==> src/rtl/uart_tx_serializer.sv <==
// uart_tx_serializer
// UART transmitter: accepts a byte over valid/ready and shifts it out LSB
// first as start bit, data bits, optional even parity bit and stop bit.
// Every bit lasts CLOCKS_PER_BIT clocks. State codes line up with the Rx
// path so loopback benches can compare the two state vectors directly.
// The tx_state width covers code INPUT_DATA_WIDTH+3 only when
// INPUT_DATA_WIDTH+3 is not a power of two (true for the default of 8).
module uart_tx_serializer #(
    parameter int INPUT_DATA_WIDTH = 8,
    parameter int PARITY_ENABLED   = 1,
    parameter int CLOCKS_PER_BIT   = 16
) (
    input  logic                                  clk,
    input  logic                                  reset,
    input  logic [INPUT_DATA_WIDTH-1:0]           tx_data,
    input  logic                                  tx_valid,
    output logic                                  tx_ready,
    output logic                                  serial_out,
    output logic                                  tx_busy,
    output logic                                  tx_done,
    output logic [$clog2(INPUT_DATA_WIDTH+3)-1:0] tx_state
);

    localparam int SW = $clog2(INPUT_DATA_WIDTH + 3);
    localparam int CW = $clog2(CLOCKS_PER_BIT);
    localparam int IW = (INPUT_DATA_WIDTH > 1) ? $clog2(INPUT_DATA_WIDTH) : 1;

    localparam logic [SW-1:0] TX_IDLE          = SW'(0);
    localparam logic [SW-1:0] TX_START_BIT     = SW'(1);
    localparam logic [SW-1:0] TX_DATA_BIT_0    = SW'(2);
    localparam logic [SW-1:0] TX_DATA_BIT_LAST = SW'(INPUT_DATA_WIDTH + 1);
    localparam logic [SW-1:0] TX_PARITY_BIT    = SW'(INPUT_DATA_WIDTH + 2);
    localparam logic [SW-1:0] TX_STOP_BIT      = SW'(INPUT_DATA_WIDTH + 3);

    localparam logic [CW-1:0] CNT_LAST = CW'(CLOCKS_PER_BIT - 1);

    // Declaration initialisers give the reset values at power-up as well.
    logic [SW-1:0]               r_state      = TX_IDLE;
    logic [CW-1:0]               r_cnt        = '0;
    logic [INPUT_DATA_WIDTH-1:0] r_shift      = '0;
    logic                        r_parity     = 1'b0;
    logic                        r_serial_out = 1'b1;
    logic                        r_done       = 1'b0;

    logic [SW-1:0] w_state_next;
    logic          w_serial_next;
    logic          w_done_next;
    logic          w_accept;
    logic          w_cnt_last;
    logic          w_illegal;
    logic [IW-1:0] w_bit_idx;

    assign tx_ready   = (r_state == TX_IDLE);
    assign tx_busy    = !tx_ready;
    assign tx_done    = r_done;
    assign serial_out = r_serial_out;
    assign tx_state   = r_state;

    assign w_accept   = tx_valid && tx_ready;
    assign w_cnt_last = (r_cnt == CNT_LAST);
    assign w_illegal  = (r_state > TX_STOP_BIT);

    // State register; reset wins over a simultaneous tx_valid.
    always_ff @(posedge clk) begin
        // NOTE: sequential state uses non-blocking (<=) so every register
        // samples the pre-edge values; blocking here would create order races.
        if (!reset) begin
            r_state <= TX_IDLE;
        end else begin
            r_state <= w_state_next;
        end
    end

    // Next-state logic: idle waits for a handshake, others advance on terminal count.
    always_comb begin
        // NOTE: default assignment first so no path leaves w_state_next unassigned,
        // which would otherwise infer a latch.
        w_state_next = r_state;
        if (r_state == TX_IDLE) begin
            if (tx_valid) begin
                w_state_next = TX_START_BIT;
            end
        end else if (w_illegal) begin
            w_state_next = TX_IDLE;
        end else if (w_cnt_last) begin
            if (r_state == TX_STOP_BIT) begin
                w_state_next = TX_IDLE;
            end else if (r_state == TX_DATA_BIT_LAST) begin
                w_state_next = (PARITY_ENABLED != 0) ? TX_PARITY_BIT : TX_STOP_BIT;
            end else begin
                w_state_next = r_state + SW'(1);
            end
        end
    end

    // Output decode from the next state so the registered line moves with the state.
    always_comb begin
        w_bit_idx     = IW'(w_state_next - TX_DATA_BIT_0);
        w_serial_next = 1'b1;
        w_done_next   = (r_state == TX_STOP_BIT) && w_cnt_last;
        if (w_state_next == TX_START_BIT) begin
            w_serial_next = 1'b0;
        end else if ((w_state_next >= TX_DATA_BIT_0) && (w_state_next <= TX_DATA_BIT_LAST)) begin
            w_serial_next = r_shift[w_bit_idx];
        end else if (w_state_next == TX_PARITY_BIT) begin
            w_serial_next = r_parity;
        end
    end

    // Bit-timing counter, byte/parity capture on accept, registered outputs.
    always_ff @(posedge clk) begin
        if (!reset) begin
            r_cnt        <= '0;
            r_shift      <= '0;
            r_parity     <= 1'b0;
            r_serial_out <= 1'b1;
            r_done       <= 1'b0;
        end else begin
            r_serial_out <= w_serial_next;
            r_done       <= w_done_next;
            if ((r_state == TX_IDLE) || w_illegal || w_cnt_last) begin
                r_cnt <= '0;
            end else begin
                r_cnt <= r_cnt + CW'(1);
            end
            if (w_accept) begin
                r_shift  <= tx_data;
                r_parity <= ^tx_data;
            end
        end
    end

endmodule

==> config.mk <==
export PLATFORM = asap7
export DESIGN_NAME = uart_tx_serializer
export DESIGN_NICKNAME = d
export VERILOG_FILES = /design/src/rtl/uart_tx_serializer.sv
export SDC_FILE = /design/constraint.sdc
export NUM_CORES = 1
export LEC_CHECK = 0
export BUFFER_PORTS_ARGS = -buffer_cell BUFx4_ASAP7_75t_R
export CORE_MARGIN = 1.2
export CORE_UTILIZATION = 56
export CORNER = BC
export DETAILED_ROUTE_END_ITERATION = 8
export PLACE_DENSITY = 0.8
export SYNTH_ARGS = -nofsm -noshare
export SYNTH_HDL_FRONTEND = slang
export SYNTH_SLANG_ARGS = --single-unit
==> constraint.sdc <==
# times in ps, capacitances in fF
create_clock -name clk -period 280 [get_ports clk]
set_input_delay 28 -clock clk [delete_from_list [all_inputs] [get_ports clk]]
set_output_delay 28 -clock clk [all_outputs]
set_load 1 [all_outputs]
After elaboration in Yosys (flattened, before gate mapping)
Index checks and enable logic that the tools add are counted.
W data, S select, Z words.

cells by class
  bitwise operators = 1
  shift-type cells = 0
  add/sub/neg operators = 3
  order comparisons = 4
  equal/unequal tests = 5
  reductions and logical operators = 9
  mux-type cells = 11
  multiply operators = 0
  divide/modulo/power cells = 0

operator list
  operator               number
  $mux W4                6
  $eq A4 B4 Y1 const B   4
  $add A4 B1 Y4 const B  2
  $reduce_xor A8 Y1      1
  $eq A4 B1 Y1 const B   1
  $ge A4 B2 Y1 const B   1
  $gt A4 B4 Y1 const B   1
  $le A4 B4 Y1 const B   1
  $logic_not A4 Y1       1
  $lt A3 B4 Y1 const B   1
  $mux W1                4
  $bmux W1 S3            1
  $logic_and A1 B1 Y1    3
  $sub A3 B2 Y3 const B  1
  $logic_or A1 B1 Y1     2
  $reduce_or A2 Y1       1
  $logic_not A1 Y1       1
  $not A1 Y1             1

storage, ports and cells
  bits in latches = 0
  ROM bits = 0
  word-level logic and storage cells = 39
  bits in registers = 19
  memories = 0
  RAM bits = 0
  output and inout bits = 8
  input bits = 11

Longest topological paths before layout
Gate-level depths: netlist of the first run.

  word-level depth = 11
  depth in mapped cells = 8
  depth with buffers taken out = 6

Worst setup path before layout of the first run
Ideal clock, no wire load.

  kind = reg2reg
  start = reg r_cnt[0]
  end = reg r_serial_out, in the netlist serial_out
  clock period less this slack = 218.1 ps
  cell stages (with the launch flop) = 7
  setup slack = 61.9 ps
  data arrival time = 209.0 ps
  cell sequence = DFFHQNx1 -> OR4x2 -> AO32x1 -> AOI211x1 -> AOI221x1 -> OA22x2 -> AO221x2

on the way
  cells in the longest elaborated chain, start to end = 9

RTL lines
  element                        RTL line  RTL
  start: declaration             39        logic [CW-1:0] r_cnt = '0;
  start signal: assignment       124       r_cnt <= r_cnt + CW'(1);
  $eq A4 B4 Y1 *                 60        assign w_cnt_last = (r_cnt == CNT_LAST);
  $mux W4 *                      85        end else if (w_cnt_last) begin
  $mux W4 *                      83        end else if (w_illegal) begin
  $mux W4 *                      79        if (r_state == TX_IDLE) begin
  $sub A3 B2 Y3                  98        w_bit_idx = IW'(w_state_next - TX_DATA_BIT_0);
  $bmux W1 S3                    104       w_serial_next = r_shift[w_bit_idx];
  $mux W1 (not written as such)  104
  $mux W1                        103       end else if ((w_state_next >= TX_DATA_BIT_0) && (w_state_next <= TX_DATA_BIT_LAST)) begin
  $mux W1 *                      101       if (w_state_next == TX_START_BIT) begin
  end signal: assignment         119       r_serial_out <= w_serial_next;
  end: declaration               42        logic r_serial_out = 1'b1;

Mark *: on every way between the ends. The rest lies on a longest branch, timed or not. The select of a mux whose other input is x is not followed.
A chain may end at the register's enable or synchronous reset.

Final worst setup path of the first run
Same ends and word-level chain as after synthesis.

==> reports/summary.txt, run 1 <==
Outcome -> complete, no violations
# DRC -> 0
# IOs -> 19
DR vias -> 1064
Setup Viol. Count Final -> 0
Drt wl/cell -> 1.53 um
Complex-gate fraction of the synthesized area -> 23.5%
Most frequent cells in the layout -> 19 x DFFHQNx1, 18 x BUFx4, 16 x NAND2x1, 9 x INVx1, 9 x OA211x2
# port buffers -> 18
Starting density of the core -> 61.3%
Most used routing layer -> M2
Fmax achieved -> 4390 MHz
Max Cap Viol -> 0
Fin crit share -> 81.3%
CTS sink cnt -> 19
CTS clock-pin slew for the worst setup and hold paths -> 24 ps
Post-CTS resize count -> 0
Crit end category -> flop
TritonCTS clock tree -> built
Cells after Synth -> 111
Number of global-route vias before repair -> 1009
Hold-fix buffers, CTS -> 0
RSZ-0062 raised after global routing -> false
Multi-input gate area -> 8.54 um^2
VDD IR-drop max -> 3.67 mV
Largest net degree at the start of global routing -> 19
Diodes inserted -> 0
Die Width -> 7.62 um
Setup bufs post-CTS -> 0
Worst-margin pin slew -> 62.0 ps
Worst EP required -> 314 ps
Fin nets -> 139
Top cell type's share of synthesized area -> 36.3%
Synthesis-to-finish area growth -> 16.1%
Fraction of layout instances using a drive strength above 1 -> 43.3%
Worst Hold Class -> in2reg
Yosys cell types -> 25
M2 GRT Util -> 12.2%
Gr ovfl total -> 0
Clock Latency Late Sink -> 34 ps
Crit path DAT -> 262 ps
Startpoint type of the worst setup path -> flop
Synth area leader -> DFFHQNx1
HPWL after DPL -> 197 um
Crit Path Class -> reg2reg
Top area cells in the synthesized netlist -> DFFHQNx1 36%, NAND2x1 9.2%, XNOR2x2 8.4%, OA211x2 6.9%, BUFx6f 3.8%
Filler Cell Count -> 149
DR pass1 iterations -> 2
Maximum level of the CTS H-tree -> 1
Pwr dens -> 11800 nW/um^2
Post-Syn Nets -> 122
Core area -> 24.9 um^2
Static leakage -> 11.0 nW
Most common cell after layout, fill and taps aside -> DFFHQNx1
CTS buffer count -> 3
Final Hold Viols -> 0
Post-synthesis simple-gate area fraction -> 21.9%
M4 Use GR -> 1.83%
Die Area -> 58.1 um^2
M3 Use GR -> 11.1%
Root Driver -> BUFx2
Mapped Area -> 15.3 um^2
Layout Skew -> 2.27 ps
DRT iter0 DRCs -> 17
Yosys warns -> 1
Via/cell ratio -> 6.53
Adder-cell share of the synthesized area -> 0%
Placer Congestion -> 0.495
First-pass GRT wire length -> 430 um
PnR Total Power -> 0.000209 W
Seq/Total Area, Yosys -> 36.3%
Crit-path max FO -> 6
Clock Tree Buf Depth -> 2
Gr usage total -> 5.53%
Slew HR -> 80.6%
Syn Area/Cell -> 0.138 um^2
Fin. max-slew vios -> 0
Row Count -> 18
Register Area -> 5.54 um^2
Total Neg Setup Slack -> 0 ps
Worst Hold Slack -> 18.2 ps
FF+latch count, synth -> 19
Tmin final -> 228 ps
Antenna Nets Post-Route -> 0
Height of the chip -> 7.62 um
Post-Route WL -> 249 um
Main combinational cell family by area after synthesis -> compound AO/OA/AOI/OAI gates
Xor/xnor cell area share of the yosys netlist -> 10.5%
-- path summary, 6_finish.rpt --
kind                   start    endpoint  slack, ps  cells after the start
setup reg to reg    r_cnt[0]  serial_out         52                      6
hold / removal    tx_data[7]  r_shift[7]         18                      2
hold reg to reg     r_cnt[3]    r_cnt[3]         49                      2
setup / recovery    r_cnt[0]  serial_out         52                      6
-- layer usage --
layer	vias up	wire length [um]	share of wire (%)
M1	420	-	-
M2	579	98	39
M3	51	122	49
M4	14	19	7.6
M5	0	9	3.6
M6	0	0	0
M7	-	0	0
-- report_power, final --
group          leakage (nW)  internal [W]  switching, W
registers              3.07      0.000108    0.00000474
logic                  7.72     0.0000281     0.0000169
clock network         0.174     0.0000191     0.0000318
-- critical path, stage by stage, from the launching register on --
cell and delay, ps:
DFFHQNx1 53, OR4x2 42, AO32x1 33, AOI211x1 31
AOI221x1 21, OA22x2 23, AO221x2 23
-- flip-flops by register name, summed over array words and instances (netlist names) --
| register | count |
|---|---|
| r_cnt | 4 |
| tx_done | 1 |
| serial_out | 1 |
| r_parity | 1 |
| r_shift | 8 |
| tx_state | 4 |
-- cells in the mapped netlist --
master / number
OAI21x1: 4
OA21x2: 3
AO32x1: 2
OR3x1: 3
OA22x2: 2
BUFx2: 3
XOR2x2: 2
NOR2x1: 2
INVx1: 9
AND3x1: 4
OAI22x1: 1
XNOR2x2: 8
AND4x1: 3
OR5x1: 1
NAND2x1: 16
AOI221x1: 2
AND2x2: 6
AO21x1: 4
AO221x2: 1
OR4x1: 1
OA211x2: 9
DFFHQNx1: 19
AOI211x1: 1
BUFx6f: 4
OR4x2: 1
-- area by class of cell --
type | count | area share (%)
clock buffer | 4 | 1.64
inverter | 9 | 2.22
multi-input combinational | 76 | 48.2
sequential | 19 | 31.2
tap | 36 | 5.92
timing repair buffer | 19 | 10.8
-- through the flow --
stage	instances	utilization [%]	setup WS, ps	instance area (um^2)
2_1_floorplan	111	-	61.9	15.3
3_3_place_gp	159	70.0	57.3	17.5
3_5_place_dp	159	70.0	51.5	17.5
4_1_cts	163	71.2	54.5	17.7
5_1_grt	163	71.2	47.2	17.7
6_report	163	71.2	52.3	17.7
-- kinds of logic (layout without fill, tap and decap cells) --
logic type,after synthesis,after routing
flip-flops,19,19
AO/OA/AOI/OAI,29,29
AND/OR/NAND/NOR,37,37
XOR/XNOR,10,10
buffers and inverters,16,32
(Power assumes the default switching activity.)
==> run 2: changes to the inputs <==
ABC_AREA = 1   (was default)
CORE_UTILIZATION = 57   (was 56)
PLACE_DENSITY = 0.81   (was 0.8)
clock period = 210 ps   (was 280 ps; I/O delays follow)
==> run 2 against run 1 <==
Flip-flop and latch count stayed put. Clock skew up 0.19 ps. Fmax grew 14%. Cell count rose by 18%. Setup slack got worse by 42 ps. Critical path type unchanged.
==> reports/summary.txt, run 2 <==
# DRC -> 0
Die Area -> 62.2 um^2
Final core occ -> 73.2%
Max FFs per register -> 8
Placer Congestion -> 0.482
Final Hold Viols -> 0
Register Area -> 5.54 um^2
Antenna Nets Post-Route -> 0
Multi-input gate area -> 10.1 um^2
Pwr dens -> 14200 nW/um^2
Most common cell type on the critical path -> AOI21x1
DRT iter0 DRCs -> 15
Fin. max-slew vios -> 0
# port buffers -> 18
CTS buffer count -> 3
Synth area leader -> DFFHQNx1
Largest net degree at the start of global routing -> 14
Critical-path cell list -> NOR2x1 > AOI21x1 > INVx1 > AOI21x1 > NOR2x2 > INVx2 > AOI21x1 > NAND2x1 > AOI21x1 > OAI21x1
Drt wl/cell -> 1.39 um
Hold-fix buffers, CTS -> 0
Finished Cell Area -> 20.3 um^2
Clock Tree Buf Depth -> 2
CP peak stage delay -> 53 ps
Reg with most FFs -> r_shift
Crit path DAT -> 225 ps
Height of the chip -> 7.89 um
Diodes inserted -> 0
Mapped Area -> 17.2 um^2
Maximum level of the CTS H-tree -> 1
Fin nets -> 167
CTS clock-pin slew for the worst setup and hold paths -> 24 ps
Synthesis-to-finish area growth -> 18.1%
Net Sw Frac -> 27.3%
DR pass1 iterations -> 2
# IOs -> 19
Crit end category -> flop
Row Count -> 19
Power share of the combinational group -> 24.3%
Worst Hold Class -> in2reg
Crit-path max FO -> 5
Placed Area -> 20.0 um^2
Fraction of layout instances using a drive strength above 1 -> 40.6%
TritonCTS clock tree -> built
Starting density of the core -> 62.0%
Setup Viol. Count Final -> 0
Gr ovfl total -> 0
Seq/Total Area, Yosys -> 32.3%
Cell-internal power -> 0.000209 W
FF+latch count, synth -> 19
Syn Area/Cell -> 0.128 um^2
Crit Path Class -> reg2reg
Root Driver -> BUFx2
Yosys warns -> 1
Fmax achieved -> 5020 MHz
Setup bufs post-CTS -> 0
Tmin final -> 199 ps
PnR Total Power -> 0.000288 W
Via/cell ratio -> 5.73
Max Cap Viol -> 0
Psw -> 0.0000785 W
Post-Syn Nets -> 145
Total Neg Setup Slack -> 0 ps
First-pass GRT wire length -> 454 um
Static leakage -> 12.6 nW
Top cell type's share of synthesized area -> 32.3%
HPWL after DPL -> 230 um
Outcome -> complete, no violations
Most frequent cells in the layout -> 19 x INVx1, 19 x DFFHQNx1, 18 x BUFx4, 15 x NAND2x1, 10 x NOR2x1
Slew HR -> 81.9%
Fin crit share -> 94.9%
Post-synth ARST share -> 0%
Number of global-route vias before repair -> 1109
Worst-margin pin slew -> 57.9 ps
Post-CTS resize count -> 0
Post-Route WL -> 268 um
Clock Power Share -> 23.6%
DR vias -> 1105
VDD IR-drop max -> 7.35 mV
Flop pwr share -> 52.1%
Core area -> 27.7 um^2
CP bufs+invs -> 2
Die Width -> 7.89 um
Most common library cells after synthesis -> 19 x DFFHQNx1, 19 x INVx1, 15 x NAND2x1
CTS sink cnt -> 19
Cells after Synth -> 134
Yosys cell types -> 24
Top area cells in the synthesized netlist -> DFFHQNx1 32%, NAND2x1 7.6%, NAND3x1 6.5%, XOR2x2 6.5%, AOI21x1 6.1%
Top FF cell, synth -> DFFHQNx1
Layout Skew -> 2.46 ps
RSZ-0062 raised after global routing -> false
Filler Cell Count -> 151
Startpoint type of the worst setup path -> flop
Worst EP required -> 236 ps
Gr usage total -> 5.79%
Slowest cell on the critical path -> DFFHQNx1
Clock Latency Late Sink -> 34 ps
Delay-heaviest family, CP -> compound AO/OA/AOI/OAI gates
[run 2: cell count changes after synthesis, sizes merged, moves of 4 or more]
cell   delta
AOI21     +9
BUF       -4
INV      +15
NAND3     +7
NOR2     +13
OA21      +6
OA211     -4
XNOR2     -8
XOR2      +5
[run 2: kinds of logic after synthesis]
family                 after synthesis  synth area share (%)
AND/OR/NAND/NOR                     50                  32.4
AO/OA/AOI/OAI                       31                  19.9
buffers and inverters               27                  8.83
flip-flops                          19                  32.3
XOR/XNOR                             7                  6.54
[run 2: routing by layer]
| metal | wire length, um | share of wire, % | global-route usage, % |
|---|---|---|---|
| M6 | 0 | 0 | 0 |
| M3 | 133 | 50 | 12.1 |
| M2 | 98 | 37 | 11.2 |
| M4 | 22 | 8.2 | 2.48 |
| M7 | 0 | 0 | 0 |
| M5 | 13 | 4.9 | 2.47 |
[run 2: area by class of cell]
cell class,count,share of cell area [%]
inverters,24,5.97
multi-input cells,88,49.9
clock buffers,4,1.44
repair buffers,20,9.92
well taps,38,5.46
flip-flops and latches,19,27.3
[run 2: power by group through the flow]
stage               Combinational (W)   Clock, W  Sequential (W)
detailed placement          0.0000701          0        0.000155
global placement            0.0000694          0        0.000155
floorplan                   0.0000570          0        0.000154
global route                0.0000732  0.0000724        0.000150
CTS                         0.0000703  0.0000696        0.000150
finish                      0.0000700  0.0000679        0.000150
[run 2: per-stage QoR]
stage | setup WS, ps | hold slack (ps) | std cells
final | 10.8 | 5.91 | 193
after global routing | 1.10 | 4.09 | 193
after CTS | 11.2 | 5.24 | 193
after detailed placement | 8.57 | 44.5 | 189
after global placement | 11.7 | 44.3 | 189
after floorplan | 16.3 | 26.6 | 134
[run 2: worst paths after layout]
| check | startpoint | to | slack, ps | cells past startpoint |
|---|---|---|---|---|
| setup / recovery | r_cnt[2] | serial_out | 11 | 10 |
| hold / removal | tx_data[4] | r_shift[4] | 6 | 2 |
| setup reg to reg | r_cnt[2] | serial_out | 11 | 10 |
| hold reg to reg | r_cnt[1] | r_cnt[1] | 52 | 2 |
==> run 3: changes to the inputs <==
--- a/config.mk
+++ b/config.mk
@@ -7,9 +7,10 @@
 export LEC_CHECK = 0
 export ABC_AREA = 1
-export BUFFER_PORTS_ARGS = -buffer_cell BUFx4_ASAP7_75t_R
+export BUFFER_PORTS_ARGS = -buffer_cell BUFx2_ASAP7_75t_R
 export CORE_MARGIN = 1.2
 export CORE_UTILIZATION = 57
 export CORNER = BC
 export DETAILED_ROUTE_END_ITERATION = 8
+export HOLD_SLACK_MARGIN = 5.0
 export PLACE_DENSITY = 0.81
 export SYNTH_ARGS = -nofsm -noshare
==> constraint.sdc (replaced) <==
# times in ps, capacitances in fF
create_clock -name clk -period 210 [get_ports clk]
set_input_delay 21 -clock clk [delete_from_list [all_inputs] [get_ports clk]]
set_output_delay 21 -clock clk [all_outputs]
set_load 5 [all_outputs]
==> run 3 against run 2 <==
Die area is the same. Critical path type unchanged. Global-route usage grew 0.060 points. Count of clock-buffer cells in the layout unchanged. Clock power up 0.6%. Combinational power up 2%.
==> reports/summary.txt, run 3 (synthesized netlist as in run 2, its figures left out) <==
# DRC -> 0
Gr usage total -> 5.85%
First-pass GRT wire length -> 457 um
Final core occ -> 72.6%
Antenna Nets Post-Route -> 0
# IOs -> 19
DRT iter0 DRCs -> 12
Die Width -> 7.89 um
Worst-margin pin slew -> 58.0 ps
CTS clock-pin slew for the worst setup and hold paths -> 25 ps
Reg2Reg Depth -> 9
Layout Skew -> 2.86 ps
Tmin final -> 202 ps
Hold Crit Depth -> 2
Worst Hold Class -> in2reg
Crit-path max FO -> 5
Core area -> 27.7 um^2
Post-Route WL -> 271 um
Crit end category -> flop
Crit Reg-Reg Startpoint -> tx_state[2]
HPWL after DPL -> 226 um
Slowest cell on the critical path -> DFFHQNx1
DR vias -> 1112
Post-Layout Cell Count -> 198
Die Area -> 62.2 um^2
CP bufs+invs -> 1
Most common cell type on the critical path -> AOI21x1
RR Endpoint -> serial_out
Outcome -> complete, no violations
Fin crit share -> 96.0%
Placer Congestion -> 0.482
Number of global-route vias before repair -> 1103
Max FFs per register -> 8
Gr ovfl total -> 0
Setup Viol. Count Final -> 0
Fin. max-slew vios -> 0
Post-CTS resize count -> 0
Via/cell ratio -> 5.62
Height of the chip -> 7.89 um
Total Neg Setup Slack -> 0 ps
TritonCTS clock tree -> built
Most common cell after layout, fill and taps aside -> BUFx2
Starting density of the core -> 62.0%
CTS buffer count -> 3
Placed Instances -> 189
Startpoint type of the worst setup path -> flop
Final Hold Viols -> 0
Root Driver -> BUFx2
Drt wl/cell -> 1.37 um
Crit Path Class -> reg2reg
Crit path DAT -> 227 ps
# port buffers -> 18
HP Start -> tx_data[2]
Slew HR -> 81.9%
WHS Endpoint -> r_shift[2]
Diodes inserted -> 0
Max Cap Viol -> 0
Maximum level of the CTS H-tree -> 1
CP peak stage delay -> 62 ps
DR pass1 iterations -> 2
Delay-heaviest family, CP -> compound AO/OA/AOI/OAI gates
Clock Tree Buf Depth -> 2
Reg2Reg Setup Slack -> 8 ps
CTS sink cnt -> 19
Reg with most FFs -> r_shift
Static leakage -> 12.2 nW
Worst EP required -> 236 ps
Fin nets -> 172
Fraction of layout instances using a drive strength above 1 -> 42.5%
Most frequent cells in the layout -> 27 x BUFx2, 19 x INVx1, 19 x DFFHQNx1, 15 x NAND2x1, 10 x NOR2x1
RSZ-0062 raised after global routing -> false
Clock Latency Late Sink -> 34 ps
Synthesis-to-finish area growth -> 17.1%
Critical-path cell list -> NAND2x2 > OAI21x1 > AOI21x1 > NOR2x2 > INVx2 > AOI21x1 > NAND2x1 > AOI21x1 > OAI21x1
VDD IR-drop max -> 8.84 mV
Largest net degree at the start of global routing -> 14
Pwr dens -> 14400 nW/um^2
Row Count -> 19
Fmax achieved -> 4960 MHz
==> run 3: per-stage QoR <==
| stage | setup slack (ps) | cell area [um^2] | total power (W) | hold slack, ps |
|---|---|---|---|---|
| global placement | 11.7 | 19.5 | 0.000224 | 39.7 |
| detailed placement | 8.61 | 19.5 | 0.000225 | 40.1 |
| floorplan | 14.0 | 17.2 | 0.000214 | 26.6 |
| global route | 0.181 | 20.1 | 0.000298 | 5.89 |
| CTS | 8.90 | 20.0 | 0.000290 | 6.22 |
| finish | 8.40 | 20.1 | 0.000290 | 6.62 |
==> run 3: worst max path at each step <==
stage          cells past startpoint  slack [ps]         end         from
2_1_floorplan                     10          14  serial_out  tx_state[2]
3_3_place_gp                       9          12  serial_out  tx_state[2]
3_5_place_dp                       9           9  serial_out  tx_state[2]
4_1_cts                            9           9  serial_out  tx_state[2]
5_1_grt                            9         0.2  serial_out  tx_state[2]
6_report                           9           8  serial_out  tx_state[2]
==> run 3: what timing repair did <==
action,4_1_cts,5_1_grt
setup buffers,0,0
hold buffers,4,1
hold endpoints to repair,4,1
==> run 3: layout make-up <==
class,instances,area (um^2)
multi-input combinational,88,10.1
fill,148,7.58
sequential,19,5.54
timing repair buffer,25,1.85
inverter,24,1.21
tap,38,1.11
clock buffer,4,0.292
==> run 3: metal layers <==
layer  vias up  global-route usage, %  wire, um
M7           -                      0         0
M6           0                      0         0
M5           0                   2.47        10
M4          11                   2.20        19
M3          38                   11.9       136
M2         587                   12.0       104
M1         476                      -         -
==> run 3: report_power, final <==
part	internal (W)	switching, W	total (W)	leakage, nW
logic	0.0000373	0.0000343	0.0000717	8.96
registers	0.000144	0.00000553	0.000150	3.06
clock network	0.0000255	0.0000427	0.0000683	0.174
